==> src/rtl/param_updown_counter_pkg.sv <==
// Shared definitions for the parametrised up/down counter.
//   DIR_UP / DIR_DOWN   : values of the direction input
//   MODE_WRAP / MODE_SAT: values of the SATURATE parameter
//   CLK_HZ              : board clock frequency, default tick divider (1 tick per second)
//   div_cnt_width()     : bit width of a 0..div-1 divider counter (at least 1)
package param_updown_counter_pkg;

    localparam logic        DIR_UP    = 1'b1;
    localparam logic        DIR_DOWN  = 1'b0;
    localparam int unsigned MODE_WRAP = 0;
    localparam int unsigned MODE_SAT  = 1;
    localparam int unsigned CLK_HZ    = 100000000;

    function automatic int unsigned div_cnt_width(input int unsigned div);
        return (div > 1) ? $clog2(div) : 1;
    endfunction

endpackage

==> src/rtl/param_updown_counter_tick_gen.sv <==
// Tick generator: one-cycle registered clock enable every DIV cycles of i_clk.
//   i_clk   : system clock
//   i_clr_n : synchronous active-low clear (divider and tick to 0)
//   o_tick  : high for one cycle after the divider reaches DIV-1; first tick in cycle DIV
module param_updown_counter_tick_gen
    import param_updown_counter_pkg::*;
#(
    parameter int unsigned DIV = CLK_HZ
) (
    input  logic i_clk,
    input  logic i_clr_n,
    output logic o_tick
);

    localparam int unsigned         CntW   = div_cnt_width(DIV);
    localparam logic [CntW-1:0]     CntMax = CntW'(DIV - 1);

    logic [CntW-1:0] r_div;
    logic            r_tick;
    logic            w_div_last;

    // With DIV=1 the divider stays at 0 and w_div_last is permanently high.
    assign w_div_last = (r_div == CntMax);

    always_ff @(posedge i_clk) begin
        if (!i_clr_n) begin
            r_div  <= '0;
            r_tick <= 1'b0;
        end else begin
            r_div  <= w_div_last ? '0 : r_div + 1'b1;
            r_tick <= w_div_last;
        end
    end

    assign o_tick = r_tick;

endmodule

==> src/rtl/param_updown_counter.sv <==
// Parametrised load/enable/up-down counter with built-in tick generator.
//   i_clk    : 100 MHz system clock
//   i_clr_n  : synchronous active-low clear, highest priority
//   i_load   : level-sensitive parallel load (clamped to MODULUS-1), beats counting
//   i_d      : load value
//   i_enable : count enable, acted on only in tick cycles
//   i_up     : direction, 1 = increment, 0 = decrement
//   o_q      : current count, range 0..MODULUS-1
//   o_co     : one-cycle carry/borrow pulse with the wrapping or saturating step
//   o_tick   : internal tick, exported for chaining
module param_updown_counter
    import param_updown_counter_pkg::*;
#(
    parameter int unsigned WIDTH    = 4,
    parameter int unsigned MODULUS  = 16,
    parameter int unsigned DIV      = CLK_HZ,
    parameter int unsigned SATURATE = MODE_WRAP
) (
    input  logic             i_clk,
    input  logic             i_clr_n,
    input  logic             i_load,
    input  logic [WIDTH-1:0] i_d,
    input  logic             i_enable,
    input  logic             i_up,
    output logic [WIDTH-1:0] o_q,
    output logic             o_co,
    output logic             o_tick
);

    if (WIDTH < 1 || WIDTH > 31) begin : g_err_width
        $error("param_updown_counter: WIDTH must be 1..31");
    end
    if (MODULUS < 2 || 64'(MODULUS) > (64'd1 << WIDTH)) begin : g_err_modulus
        $error("param_updown_counter: MODULUS must satisfy 2 <= MODULUS <= 2**WIDTH");
    end
    if (DIV < 1) begin : g_err_div
        $error("param_updown_counter: DIV must be at least 1");
    end

    localparam logic [WIDTH-1:0] MaxQ = WIDTH'(MODULUS - 1);

    logic [WIDTH-1:0] r_q;
    logic             r_co;
    logic [WIDTH-1:0] w_q_next;
    logic             w_co_next;
    logic             w_tick;
    logic             w_d_in_range;

    param_updown_counter_tick_gen #(
        .DIV (DIV)
    ) u_tick_gen (
        .i_clk   (i_clk),
        .i_clr_n (i_clr_n),
        .o_tick  (w_tick)
    );

    // Compare at 32 bits so MODULUS = 2**WIDTH needs no special case.
    assign w_d_in_range = (32'(i_d) < MODULUS);

    // End-of-range is tested before stepping, so q never leaves 0..MODULUS-1.
    always_comb begin
        w_q_next  = r_q;
        w_co_next = 1'b0;
        if (i_load) begin
            w_q_next = w_d_in_range ? i_d : MaxQ;
        end else if (w_tick && i_enable) begin
            if (i_up == DIR_UP) begin
                if (r_q == MaxQ) begin
                    w_co_next = 1'b1;
                    w_q_next  = (SATURATE == MODE_SAT) ? r_q : '0;
                end else begin
                    w_q_next = r_q + 1'b1;
                end
            end else begin
                if (r_q == '0) begin
                    w_co_next = 1'b1;
                    w_q_next  = (SATURATE == MODE_SAT) ? r_q : MaxQ;
                end else begin
                    w_q_next = r_q - 1'b1;
                end
            end
        end
    end

    always_ff @(posedge i_clk) begin
        if (!i_clr_n) begin
            r_q  <= '0;
            r_co <= 1'b0;
        end else begin
            r_q  <= w_q_next;
            r_co <= w_co_next;
        end
    end

    assign o_q    = r_q;
    assign o_co   = r_co;
    assign o_tick = w_tick;

endmodule

==> config.mk <==
export PLATFORM = ihp-sg13g2
export DESIGN_NAME = param_updown_counter
export DESIGN_NICKNAME = d
export VERILOG_FILES = /design/src/rtl/param_updown_counter_pkg.sv /design/src/rtl/param_updown_counter_tick_gen.sv /design/src/rtl/param_updown_counter.sv
export SDC_FILE = /design/constraint.sdc
export NUM_CORES = 1
export LEC_CHECK = 0
export ABC_AREA = 1
export BUFFER_PORTS_ARGS = -buffer_cell sg13g2_buf_2
export CORE_MARGIN = 22
export CORE_UTILIZATION = 52
export DETAILED_ROUTE_END_ITERATION = 8
export GPL_ROUTABILITY_DRIVEN = 0
export PLACE_DENSITY = 0.78
export SLEW_MARGIN = 25
export SYNTH_ARGS = -nofsm -noshare
export SYNTH_HDL_FRONTEND = slang
export SYNTH_SLANG_ARGS = --single-unit
==> constraint.sdc <==
create_clock -name i_clk -period 1.8 [get_ports i_clk]
set_clock_uncertainty 0.05 [all_clocks]
set_input_delay 0.36 -clock i_clk [delete_from_list [all_inputs] [get_ports i_clk]]
set_output_delay 0.36 -clock i_clk [all_outputs]
set_load 0.02 [all_outputs]
==> ihp-sg13g2_excerpts/config.mk <==
# Some lines of ihp-sg13g2/config.mk
# The design's config.mk overrides what is set with ?=.
export DONT_USE_CELLS += \
sg13g2_lgcp_1 \
sg13g2_sighold \
sg13g2_slgcp_1 \
sg13g2_dfrbp_2
export IO_PLACER_V ?= Metal2
export IO_PLACER_H ?= Metal3
export MIN_ROUTING_LAYER    ?= Metal2
export MAX_ROUTING_LAYER    ?= Metal5
==> ihp-sg13g2_excerpts/tech.lef <==
# Some lines of ihp-sg13g2/lef/sg13g2_tech.lef
LAYER Metal2
  TYPE ROUTING ;
  DIRECTION VERTICAL ;
  PITCH 0.48 ;
  WIDTH 0.20 ;
END Metal2
LAYER Metal3
  TYPE ROUTING ;
  DIRECTION HORIZONTAL ;
  PITCH 0.42 ;
  WIDTH 0.20 ;
END Metal3
LAYER Metal4
  TYPE ROUTING ;
  DIRECTION VERTICAL ;
  PITCH 0.48 ;
  WIDTH 0.20 ;
END Metal4
LAYER Metal5
  TYPE ROUTING ;
  DIRECTION HORIZONTAL ;
  PITCH 0.42 ;
  WIDTH 0.20 ;
END Metal5
# Some lines of ihp-sg13g2/lef/sg13g2_stdcell.lef
SITE CoreSite
  CLASS CORE ;
  SIZE 0.48 BY 3.78 ;
END CoreSite
==> ihp-sg13g2_excerpts/setRC.tcl <==
# Some lines of ihp-sg13g2/setRC.tcl
# Resistance in kohm and capacitance in pF, per um of wire. Final timing uses extracted values instead.
set_layer_rc -layer Metal2 -resistance 2.53519E-03 -capacitance 1.69121E-04
set_layer_rc -layer Metal3 -resistance 1.54329E-03 -capacitance 1.82832E-04
set_layer_rc -layer Metal4 -resistance 6.31424E-04 -capacitance 1.66454E-04
set_layer_rc -layer Metal5 -resistance 6.84051E-04 -capacitance 8.57431E-05
set_wire_rc -signal -resistance 2.07259E-03 -capacitance 1.73072E-04
set_wire_rc -clock -resistance 2.48603E-03 -capacitance 1.44812E-04
==> ihp-sg13g2_excerpts/cells.lib <==
/* An excerpt, not the whole library; the values are those that the flow read. It holds, for a
   selection of cell families, the type with the most instances after synthesis (run 1). Some cells
   of the worst setup path after layout (run 1) are included. Delay tables are given for some arcs
   of that path. Other cells, attributes and tables are omitted. */
/* ihp-sg13g2/lib/sg13g2_stdcell_typ_1p20V_25C.lib */
library (sg13g2_stdcell_typ_1p20V_25C) {
  delay_model : table_lookup;
  capacitive_load_unit (1,pf);
  leakage_power_unit : "1pW";
  time_unit : "1ns";
  voltage_unit : "1V";
  nom_temperature : 25;
  nom_voltage : 1.2;
  operating_conditions (sg13g2_stdcell_typ_1p20V_25C) {
    process : 1;
    temperature : 25;
    voltage : 1.2;
  }
  lu_table_template (TIMING_DELAY_7x7ds1) {
    variable_1 : input_net_transition;
    variable_2 : total_output_net_capacitance;
  }
  cell (sg13g2_a21oi_1) {
    area : 9.072;
    cell_leakage_power : 114.477;
    pin (Y) {
      direction : "output";
      function : "!((A1*A2)+B1)";
      max_capacitance : 0.3;
    }
    pin (A1) {
      direction : "input";
      capacitance : 0.00301392;
    }
    pin (A2) {
      direction : "input";
      capacitance : 0.00304949;
    }
    pin (B1) {
      direction : "input";
      capacitance : 0.00287829;
    }
  }
  cell (sg13g2_buf_2) {
    area : 9.072;
    pin (X) {
      direction : "output";
      function : "A";
      max_capacitance : 0.6;
      timing () {
        related_pin : "A";
        timing_sense : positive_unate;
        timing_type : combinational;
        cell_fall (TIMING_DELAY_7x7ds1) {
          index_1 ("0.0186, 0.0966, 0.174, 0.3294, 0.6408, 1.263, 2.5074");
          index_2 ("0.001, 0.0468, 0.078, 0.1296, 0.216, 0.36, 0.6");
          values ( \
            "0.0610477, 0.122568, 0.157706, 0.215185, 0.311077, 0.470558, 0.736255", \
            "0.0973287, 0.160149, 0.195372, 0.252816, 0.348678, 0.508213, 0.773823", \
            "0.121182, 0.185907, 0.221283, 0.278717, 0.374545, 0.533945, 0.799671", \
            "0.154834, 0.224317, 0.259635, 0.317004, 0.4127, 0.572011, 0.837483", \
            "0.200369, 0.278554, 0.314848, 0.371552, 0.466412, 0.625818, 0.890958", \
            "0.25536, 0.348347, 0.386094, 0.442896, 0.537948, 0.696205, 0.961124", \
            "0.323575, 0.436744, 0.478766, 0.539276, 0.635419, 0.794093, 1.05872" \
          );
        }
      }
    }
    pin (A) {
      direction : "input";
      capacitance : 0.00261926;
    }
  }
  cell (sg13g2_dfrbpq_1) {
    area : 48.9888;
    cell_leakage_power : 510.516;
    pin (Q) {
      direction : "output";
      function : "IQ";
      max_capacitance : 0.3;
    }
    pin (CLK) {
      direction : "input";
      capacitance : 0.00276968;
    }
    pin (D) {
      direction : "input";
      capacitance : 0.00141962;
    }
    pin (RESET_B) {
      direction : "input";
      capacitance : 0.00508666;
    }
    ff (IQ,IQN) {
      clear : "RESET_B'";
      clocked_on : "CLK";
      next_state : "D";
    }
  }
  cell (sg13g2_inv_1) {
    area : 5.4432;
    cell_leakage_power : 63.0032;
    pin (Y) {
      direction : "output";
      function : "!(A)";
      max_capacitance : 0.3;
    }
    pin (A) {
      direction : "input";
      capacitance : 0.00286745;
    }
  }
  cell (sg13g2_nand2_1) {
    area : 7.2576;
    cell_leakage_power : 81.2456;
    pin (Y) {
      direction : "output";
      function : "!(A*B)";
      max_capacitance : 0.3;
    }
    pin (A) {
      direction : "input";
      capacitance : 0.00288593;
    }
    pin (B) {
      direction : "input";
      capacitance : 0.00297812;
    }
  }
  cell (sg13g2_nor2_1) {
    area : 7.2576;
    cell_leakage_power : 82.9235;
    pin (Y) {
      direction : "output";
      function : "!(A+B)";
      max_capacitance : 0.3;
    }
    pin (A) {
      direction : "input";
      capacitance : 0.00304068;
    }
    pin (B) {
      direction : "input";
      capacitance : 0.00291906;
    }
  }
  cell (sg13g2_nor2_2) {
    area : 10.8864;
    pin (Y) {
      direction : "output";
      function : "!(A+B)";
      max_capacitance : 0.3;
      timing () {
        related_pin : "B";
        timing_sense : negative_unate;
        timing_type : combinational;
        cell_rise (TIMING_DELAY_7x7ds1) {
          index_1 ("0.0186, 0.0966, 0.174, 0.3294, 0.6408, 1.263, 2.5074");
          index_2 ("0.001, 0.0234, 0.039, 0.0648, 0.108, 0.18, 0.3");
          values ( \
            "0.0310609, 0.0993172, 0.144975, 0.219761, 0.344584, 0.552478, 0.899323", \
            "0.0515849, 0.133242, 0.179925, 0.255235, 0.380412, 0.588677, 0.935714", \
            "0.062146, 0.161613, 0.212425, 0.289809, 0.415365, 0.623506, 0.970105", \
            "0.0767924, 0.204997, 0.266687, 0.354271, 0.486423, 0.696637, 1.04305", \
            "0.0960221, 0.26652, 0.346924, 0.456857, 0.612191, 0.839146, 1.19266", \
            "0.121341, 0.34647, 0.454533, 0.599503, 0.797765, 1.07213, 1.46405", \
            "0.153764, 0.45101, 0.594452, 0.790402, 1.05603, 1.41106, 1.90204" \
          );
        }
      }
    }
    pin (A) {
      direction : "input";
      capacitance : 0.00580332;
    }
    pin (B) {
      direction : "input";
      capacitance : 0.00560432;
    }
  }
}
== Cells and area after synthesis (run 1), for the excerpt's cell types ==
{| class="wikitable"
|+ Cells by type
! cell type !! count !! area (µm²)
|-
| nor2_1 || 34 || 246.8
|-
| inv_1 || 34 || 185.1
|-
| dfrbpq_1 || 33 || 1616.6
|-
| nand2_1 || 18 || 130.6
|-
| a21oi_1 || 11 || 99.8
|-
| nor2_2 || 2 || 21.8
|-
| types not in the excerpt (18) || 62 || 631.3
|-
| total || 194 || 2932.0
|}

== Cell delays on the worst setup path of the routed design (run 1) ==
With extracted wires. A load is pins plus wire; the timer also models wire resistance, so a delay can differ from the table's value at that load.

* Kind: register to register
* Clock arrival at the launching flip-flop: 0.2186 ns

{| class="wikitable"
|+ Arcs
! cell type !! pins !! transitions !! input wire delay (ns) !! slew at the input (ns) !! fanout !! output load (pF) !! cell delay (ns)
|-
| dfrbpq_1 || CLK to Q || rise to rise || 0.0000 || 0.0370 || 3 || 0.0129 || 0.1998
|-
| nand2_2 || A to Y || rise to fall || 0.0001 || 0.0611 || 3 || 0.0128 || 0.0680
|-
| nor3_2 || C to Y || fall to rise || 0.0001 || 0.0548 || 2 || 0.0060 || 0.0802
|-
| nand4_1 || A to Y || rise to fall || 0.0000 || 0.0778 || 2 || 0.0105 || 0.1552
|-
| nor3_2 || B to Y || fall to rise || 0.0001 || 0.1500 || 4 || 0.0161 || 0.1707
|-
| nand4_1 || A to Y || rise to fall || 0.0004 || 0.1410 || 2 || 0.0052 || 0.1305
|-
| buf_1 || A to X || fall to fall || 0.0000 || 0.1116 || 1 || 0.0069 || 0.1043
|-
| nor3_2 || C to Y || fall to rise || 0.0001 || 0.0331 || 2 || 0.0071 || 0.0781
|-
| nand4_1 || A to Y || rise to fall || 0.0001 || 0.0815 || 1 || 0.0035 || 0.0991
|-
| buf_2 || A to X || fall to fall || 0.0000 || 0.0841 || 3 || 0.0164 || 0.1125
|-
| nor2_2 || B to Y || fall to rise || 0.0002 || 0.0386 || 4 || 0.0177 || 0.0897
|-
| inv_2 || A to Y || rise to fall || 0.0002 || 0.0902 || 3 || 0.0177 || 0.0622
|-
| nor3_2 || C to Y || fall to rise || 0.0002 || 0.0448 || 2 || 0.0083 || 0.0875
|-
| nor2_1 || B to Y || rise to fall || 0.0001 || 0.0918 || 1 || 0.0061 || 0.0589
|-
| nor2_2 || B to Y || fall to rise || 0.0001 || 0.0385 || 1 || 0.0018 || 0.0388
|}

* Arrival time: 1.7555 ns
* Data required time: 1.8584 ns
* Path slack: 0.1028 ns

==> summary by stage, run 1 <==
Global route
The via count of the first global-routing pass came to 1286. The final global-route overflow total is 0. The initial antenna violation count is 0. The wire length of the first global-routing pass is 6.83 mm. The total global routing track utilization is 0.0446. Entering global routing, the biggest net connects 9 pins.

Status
The run finished with clean final reports.

Final layout
The fraction of final layout cells with drive strength greater than 1 is 0.139. The count of cells in the finished layout, fillers not included, comes to 267. The fill cell instance count of the final layout is 279. From synthesis to final layout, the design area changed by 21.4%. Measured on the finished design, the core utilization comes to 0.662.

For this run, the post-layout net count is 271. The number of antenna diodes in the final layout is 0.

Clocking
The root cell of the clock tree is sg13g2_buf_4. The clock buffer count from CTS is 9. The clock latency of the later-clocked register in the worst-skew pair is 0.22 ns. For this design, the CTS-stage hold fixing added 0 buffers. The CTS sink count is 33.

The maximum root-to-sink buffer count is 2. TritonCTS built the clock tree. Clock-pin slew was measured on the worst setup and hold paths at 0.04 ns. The clock tree synthesis step divided the H-tree into 3 levels.

Setup path
The start-to-end type of the worst setup path is reg -> reg. The setup slack of the worst register-to-register path is 0.10 ns. The required time reported for the critical path endpoint is 1.86 ns.

The highest fanout seen on the critical path is 4. The data arrival time of the critical path is 1.76 ns. The worst setup path is launched from a register. STA classifies the critical path endpoint as a register.

Routing
For this run, the detailed router's first-pass iteration total came to 4. The overall routed net length is 4.29 mm. The number of vias after detailed routing is 1326. The total length of routed Metal3 wires is 1.68 mm. After detailed routing, the number of vias per cell comes to 4.97. The post-detailed-route DRC marker count is 0.

The count of nets left with antenna violations once routing finished came out at 0. The Metal2 wire length is 2.50 mm. After detailed routing, the average wire length per cell comes to 16.1 µm. The number of DRC markers in iteration 0 is 71. The wire length on Metal4 is 99 µm.

Synthesis
The share of synthesized area in the top cell type comes to 0.551. Counting instances in the post-synthesis netlist gives the leading cell types as 34 x sg13g2_inv_1, 34 x sg13g2_nor2_1, 33 x sg13g2_dfrbpq_1. Counting every instance in the synthesized netlist gives 194. The register area share after synthesis is 0.551. For this run, the number of Yosys warnings is 1.

The most frequently used flop master after synthesis is sg13g2_dfrbpq_1. The total of flip-flops plus latches after synthesis is 33. The post-synthesis share of cell area spent on xor and xnor gates is 0.00495. After synthesis, the cell types taking the most area are sg13g2_dfrbpq_1 55%, sg13g2_nor2_1 8.4%, sg13g2_nor3_1 7.1%, sg13g2_inv_1 6.3%, sg13g2_nand2_1 4.5%.

Synthesis instantiated 24 different standard cells from the library. Of all cell types, the one taking the most synthesized area is sg13g2_dfrbpq_1. The fraction of the mapped netlist area in compound gates is 0.0544.

Of the total synthesized cell area, the portion taken by AND, OR, NAND and NOR gates is 0.316. The cell area after synthesis is 2930 µm². The proportion of synthesized area in mux cells is 0.

By area, the combinational part of the netlist is dominated by simple AND/OR/NAND/NOR gates. The average footprint of a synthesized cell is 15.1 µm².

Placed design
The final HPWL from detailed placement is 3.23 mm. The number of placed instances, taps included, is 243. The count of buffers added on input and output ports is 14.

STA
Setup repair after global routing could not meet its margin everywhere. The number of max-fanout violations in the final report was 0. The normalized max-slew margin is 0.924. Setup violations remaining at the end of the flow were counted as 0. The final hold violation count is 0. Of the available clock period, the critical path in the final layout requires 0.943. The final period demand of the worst path is 1.70 ns. The actual slew at the worst max-slew pin is 0.192 ns. The fmax is 589 MHz. The max-slew violation count came to 0.

Floorplan
The initial utilization of the core area, before any placement, comes to 0.545. The number of well-tap cells placed is 0. The floorplan has 19 rows. In this run the count of I/O pins placed on the die edge is 15.

The die extent in y is 119 µm. The core footprint is 5380 µm². The die covers 14200 µm².

Measured along the x axis, the die boundary spans 119 µm.

Job
The tool flagged a number of max-cap violations equal to 0.

Power and ir drop
IR analysis of the VDD net gives a maximum drop of 0.00218 V. In this run the power density over the cells is 403 nW/µm². The leakage power is 127 nW.

Worst hold path
The classification of the worst-slack hold path is reg -> reg.
==> area by class of cell <==
class | count | area (µm²) | share of cell area
Timing Repair Buffer | 27 | 223 | 0.0627
Clock inverter | 7 | 38.1 | 0.0107
Clock buffer | 9 | 131 | 0.0367
Tie cell | 33 | 240 | 0.0673
Inverter | 35 | 192 | 0.0540
Sequential cell | 33 | 1620 | 0.454
Multi-Input combinational cell | 123 | 1120 | 0.314
==> through the flow <==
step                      total power [mW]  setup WS [ns]  TNS, ns  hold slack (ns)  area, µm²
after floorplan                       1.05         0.0900        0            0.208       3160
after global placement                1.07         0.0861        0            0.219       3310
after detailed placement              1.07        -0.0277  -0.0277            0.222       3310
after CTS                             1.44         0.0121        0            0.233       3500
after global routing                  1.48        -0.0631   -0.148            0.244       3560
final                                 1.43          0.103        0            0.229       3560
==> flip-flops by register name, indices dropped and copies added, names as in the netlist <==
name / flops
u_tick_gen.r_div: 27
o_q: 4
o_co: 1
u_tick_gen.o_tick: 1
==> power by group <==
part | switching (mW) | internal (mW)
Clock | 0.180 | 0.194
Combinational | 0.0347 | 0.0187
Sequential | 0.00528 | 1.00
==> routing by layer <==
layer / track usage / vias to the layer above / part of all wire
Metal5: 0 / - / 0.0016
Metal4: 0 / 2 / 0.023
Metal3: 0.0645 / 20 / 0.39
Metal2: 0.121 / 546 / 0.58
Metal1: - / 758 / -
==> worst paths after layout <==
kind                            start                    to  depth (start not counted)
hold / removal    u_tick_gen.r_div[0]   u_tick_gen.r_div[0]                          1
setup / recovery  u_tick_gen.r_div[0]  u_tick_gen.r_div[24]                         14
setup reg to reg  u_tick_gen.r_div[0]  u_tick_gen.r_div[24]                         14
hold reg to reg   u_tick_gen.r_div[0]   u_tick_gen.r_div[0]                          1
==> worst max-delay path, cell delays in order (launching register included) <==
cell             delay (ns)
sg13g2_dfrbpq_1        0.20
sg13g2_nand2_2         0.07
sg13g2_nor3_2          0.08
sg13g2_nand4_1         0.16
sg13g2_nor3_2          0.17
sg13g2_nand4_1         0.13
sg13g2_buf_1           0.10
sg13g2_nor3_2          0.08
sg13g2_nand4_1         0.10
sg13g2_buf_2           0.11
sg13g2_nor2_2          0.09
sg13g2_inv_2           0.06
sg13g2_nor3_2          0.09
sg13g2_nor2_1          0.06
sg13g2_nor2_2          0.04
==> cell usage in the layout, fill, tap and decap left out <==
cell type and n:
sg13g2_inv_1 41, sg13g2_a22oi_1 3, sg13g2_nand3b_1 2, sg13g2_xor2_1 1, sg13g2_nor2b_1 4, sg13g2_o21ai_1 3
sg13g2_nor4_2 1, sg13g2_and2_1 1, sg13g2_nor2_1 33, sg13g2_buf_1 12, sg13g2_nand2_1 17, sg13g2_inv_2 1
sg13g2_nor2b_2 1, sg13g2_nor3_1 23, sg13g2_buf_4 9, sg13g2_dfrbpq_1 33, sg13g2_a21oi_1 11, sg13g2_nand3_1 6
sg13g2_nor2_2 3, sg13g2_nor3_2 5, sg13g2_nor4_1 2, sg13g2_tiehi 33, sg13g2_nand2b_1 1, sg13g2_buf_2 15
sg13g2_and4_1 1, sg13g2_nand2_2 2, sg13g2_nand4_1 3
==> logic make-up after synthesis <==
kind of cell              after synthesis
other                                   1
AOI/OAI and AO/OA                      17
DFF                                    33
buffers and inverters                  37
xor gates and xnor gates                1
and+or+nand+nor                       105
==> what timing repair did <==
action | 4_1_cts | 5_1_grt
pin swaps | 1 | 2
gates resized for setup | 0 | 3
setup endpoints to repair | 3 | 24
setup buffers | 2 | 6
endpoints found under the hold margin | 0 | 0
gates cloned | 0 | 0
Power figures use the tool's default switching activity.
==> run 2: changes to the inputs <==
--- a/config.mk
+++ b/config.mk
@@ -8,10 +8,11 @@
 export ABC_AREA = 1
 export BUFFER_PORTS_ARGS = -buffer_cell sg13g2_buf_2
 export CORE_MARGIN = 22
-export CORE_UTILIZATION = 52
+export CORE_UTILIZATION = 51
 export DETAILED_ROUTE_END_ITERATION = 8
 export GPL_ROUTABILITY_DRIVEN = 0
-export PLACE_DENSITY = 0.78
+export PLACE_DENSITY = 0.77
+export REMOVE_ABC_BUFFERS = 1
 export SLEW_MARGIN = 25
 export SYNTH_ARGS = -nofsm -noshare
 export SYNTH_HDL_FRONTEND = slang
==> run 2 against run 1 <==
Wire length is 1.5% higher. Sequential power hardly changed. Die area is 1.2% higher. Total power is 0.73% higher. Via count is 2.8% higher. Critical path depth is 1 lower. Largest cell class unchanged.
==> summary by stage, run 2 (synthesis gave the netlist of run 1 again) <==
Status
The run finished with clean final reports.

Setup path
Data on the critical path is required at its endpoint by 1.86 ns. The startpoint identified for the worst register-to-register timing path is u_tick_gen.r_div[0]. The kind of capture point of the worst setup path is a register. The kind of start point of the critical path is a register. The worst register-to-register path has a depth of 13. Data arrives at the worst endpoint at 1.75 ns. The capturing element of the worst setup path is u_tick_gen.r_div[26]. Along the worst path, the maximum fanout reaches 3. The endpoint identified for the worst register-to-register timing path is u_tick_gen.r_div[26]. The setup check on the worst reg-to-reg path leaves a slack of 0.11 ns. The start-to-end type of the worst setup path is reg -> reg. The launch point of the worst path is u_tick_gen.r_div[0].

Power and ir drop
Across the VDD grid, the largest voltage drop is 0.00538 V. After layout, the design draws a total of 1.44 mW. Power spread over the standard cell area amounts to 403 nW/µm². The leakage power is 128 nW.

Clocking
No sink is reached through more buffers than the 2 on the longest clock path. After clock tree synthesis, the clock-pin slew on the worst setup and hold paths is 0.04 ns. CTS placed an instance of sg13g2_buf_4 at the clock tree root. The CTS sink count is 33. TritonCTS built the clock tree. The H-tree was split into 3 levels. The clock latency of the later-clocked register in the worst-skew pair is 0.23 ns. TritonCTS created 9 clock buffers.

Routing
In this run the remaining antenna-violating nets after routing total 0. Dividing the detail-routed via count by the number of cells gives 5.07. Dividing the detail-routed wire length by the instance count gives 16.2 µm. The number of DRC markers in iteration 0 is 81. The number of vias after detailed routing is 1363. The uppermost metal layer occupied by signal nets is Metal4. Summed over all nets, wire length on Metal4 after detailed routing comes to 147 µm. The Metal2 wire length is 2.57 mm.

In the detailed route, the total length drawn on Metal3 is 1.63 mm. The overall routed net length is 4.35 mm. The post-detailed-route DRC marker count is 0. For this run, the detailed router's first-pass iteration total came to 4.

Job
Across the run, the number of max-cap violations was 0.

STA
Setup repair after global routing could not meet its margin everywhere. The number of max-fanout violations in the final report is 0. Measured against its own limit, the worst slew margin works out to 0.918. The actual slew at the worst max-slew pin is 0.205 ns.

The max-slew violation count came to 0. Setup violations remaining at the end of the flow were counted as 0. Static timing analysis puts the maximum clock frequency at 591 MHz. Dividing the final minimum period by the clock period gives 0.940. The final hold violation count is 0.

The worst path in the final design needs a cycle of 1.69 ns, including I/O delays and setup. The setup TNS is 0 ns.

Final layout
More flip-flops sit in one register than any other, and that register is u_tick_gen.r_div. Of the cells placed in the final design, the portion with a size suffix greater than 1 is 0.164. The post-layout utilization of the core is 0.663.

The library cell used most frequently in the layout, excluding fill and tap cells, is sg13g2_inv_1. The finished layout holds 269 standard cells, fillers aside. Leaving out fill and tap cells, the most frequent cells in the layout are 41 x sg13g2_inv_1, 33 x sg13g2_nor2_1, 33 x sg13g2_tiehi.

The synthesis-to-finish area growth is 22.3%. In the final design database the tool counted 273 nets. The repair_antennas step left the layout with diodes totalling 0. The register with the most flip-flops in the layout has 27 of them.

Floorplan
The region available for standard cell placement spans 5410 µm². During tapcell insertion the tool placed 0 well taps. For this configuration, the core starts out at a cell density of 0.542. Pin placement for this block handled 15 I/O pins. In this run the horizontal extent of the chip is 120 µm. The die extent in y is 120 µm. After floorplanning, the core was divided into 19 placement rows.

The floorplan step defined a die boundary enclosing 14400 µm².

Global route
The via count of the first global-routing pass was 1296. The initial antenna violation count was 0. Entering global routing, the biggest net connects 9 pins. The first global-routing pass estimated 6.98 mm of wire. The final global-route overflow total is 0. The total global routing track utilization is 0.0449.

Placed design
The final HPWL from detailed placement is 3.22 mm. The number of buffers added on ports is 14. The cell count after placement is 244.

Worst hold path
The tightest min-delay check is of the reg -> reg type.
[run 2: changes by cell type in the layout (fill, tap and decap cells not counted), sizes merged]
| cell | previous run | this run |
|---|---|---|
| buf | 36 | 38 |
[run 2: routing by layer]
layer,vias to the layer above,track usage
Metal5,-,0
Metal4,0,0
Metal3,25,0.0630
Metal2,576,0.125
Metal1,762,-
[run 2: through the flow]
step                hold WS, ns  setup slack (ns)  area [µm²]
finish                    0.220             0.107        3590
global route              0.229           -0.0752        3590
CTS                       0.242            0.0194        3500
detailed placement        0.229           -0.0250        3320
global placement          0.219            0.0526        3320
floorplan                 0.208            0.0900        3150
[run 2: critical path, stage by stage, from the launching register on]
cell and delay [ns]:
sg13g2_dfrbpq_2 0.20, sg13g2_nand2_2 0.06, sg13g2_nor3_2 0.08, sg13g2_nand4_1 0.15, sg13g2_nor3_2 0.13, sg13g2_nand4_1 0.10, sg13g2_buf_2 0.11, sg13g2_nor3_2 0.12
sg13g2_nand4_1 0.10, sg13g2_buf_2 0.11, sg13g2_nor3_2 0.14, sg13g2_nand2_2 0.09, sg13g2_nand2_2 0.03, sg13g2_nor2b_1 0.09
[run 2: area by class of cell]
cell class                      count  area, µm²
Tie cell                           33        240
Timing Repair Buffer               29        243
Inverter                           35        192
Clock buffer                        9        131
Multi-Input combinational cell    123       1120
Clock inverter                      7       38.1
Sequential cell                    33       1620
Fill cell                         279       1830
[run 2: worst min path at each step]
stage	startpoint	to	slack, ns	cells past startpoint
after floorplan	u_tick_gen.r_div[0]	u_tick_gen.r_div[0]	0.21	1
after global placement	u_tick_gen.r_div[0]	u_tick_gen.r_div[0]	0.22	1
after detailed placement	u_tick_gen.r_div[0]	u_tick_gen.r_div[0]	0.23	1
after CTS	u_tick_gen.r_div[0]	u_tick_gen.r_div[0]	0.24	1
after global routing	u_tick_gen.r_div[0]	u_tick_gen.r_div[0]	0.23	1
final	u_tick_gen.r_div[0]	u_tick_gen.r_div[0]	0.22	1
[run 2: power breakdown]
part,internal [mW],switching (mW)
Sequential,1.00,0.00537
Clock,0.195,0.189
Combinational,0.0192,0.0346
[run 2: timing repair]
action                                 4_1_cts  5_1_grt
gates resized for setup                      0        7
setup endpoints to repair                    4        9
setup buffers                                1        8
hold buffers                                 0        0
pin swaps                                    1        7
cloned                                       0        0
endpoints found under the hold margin        0        0
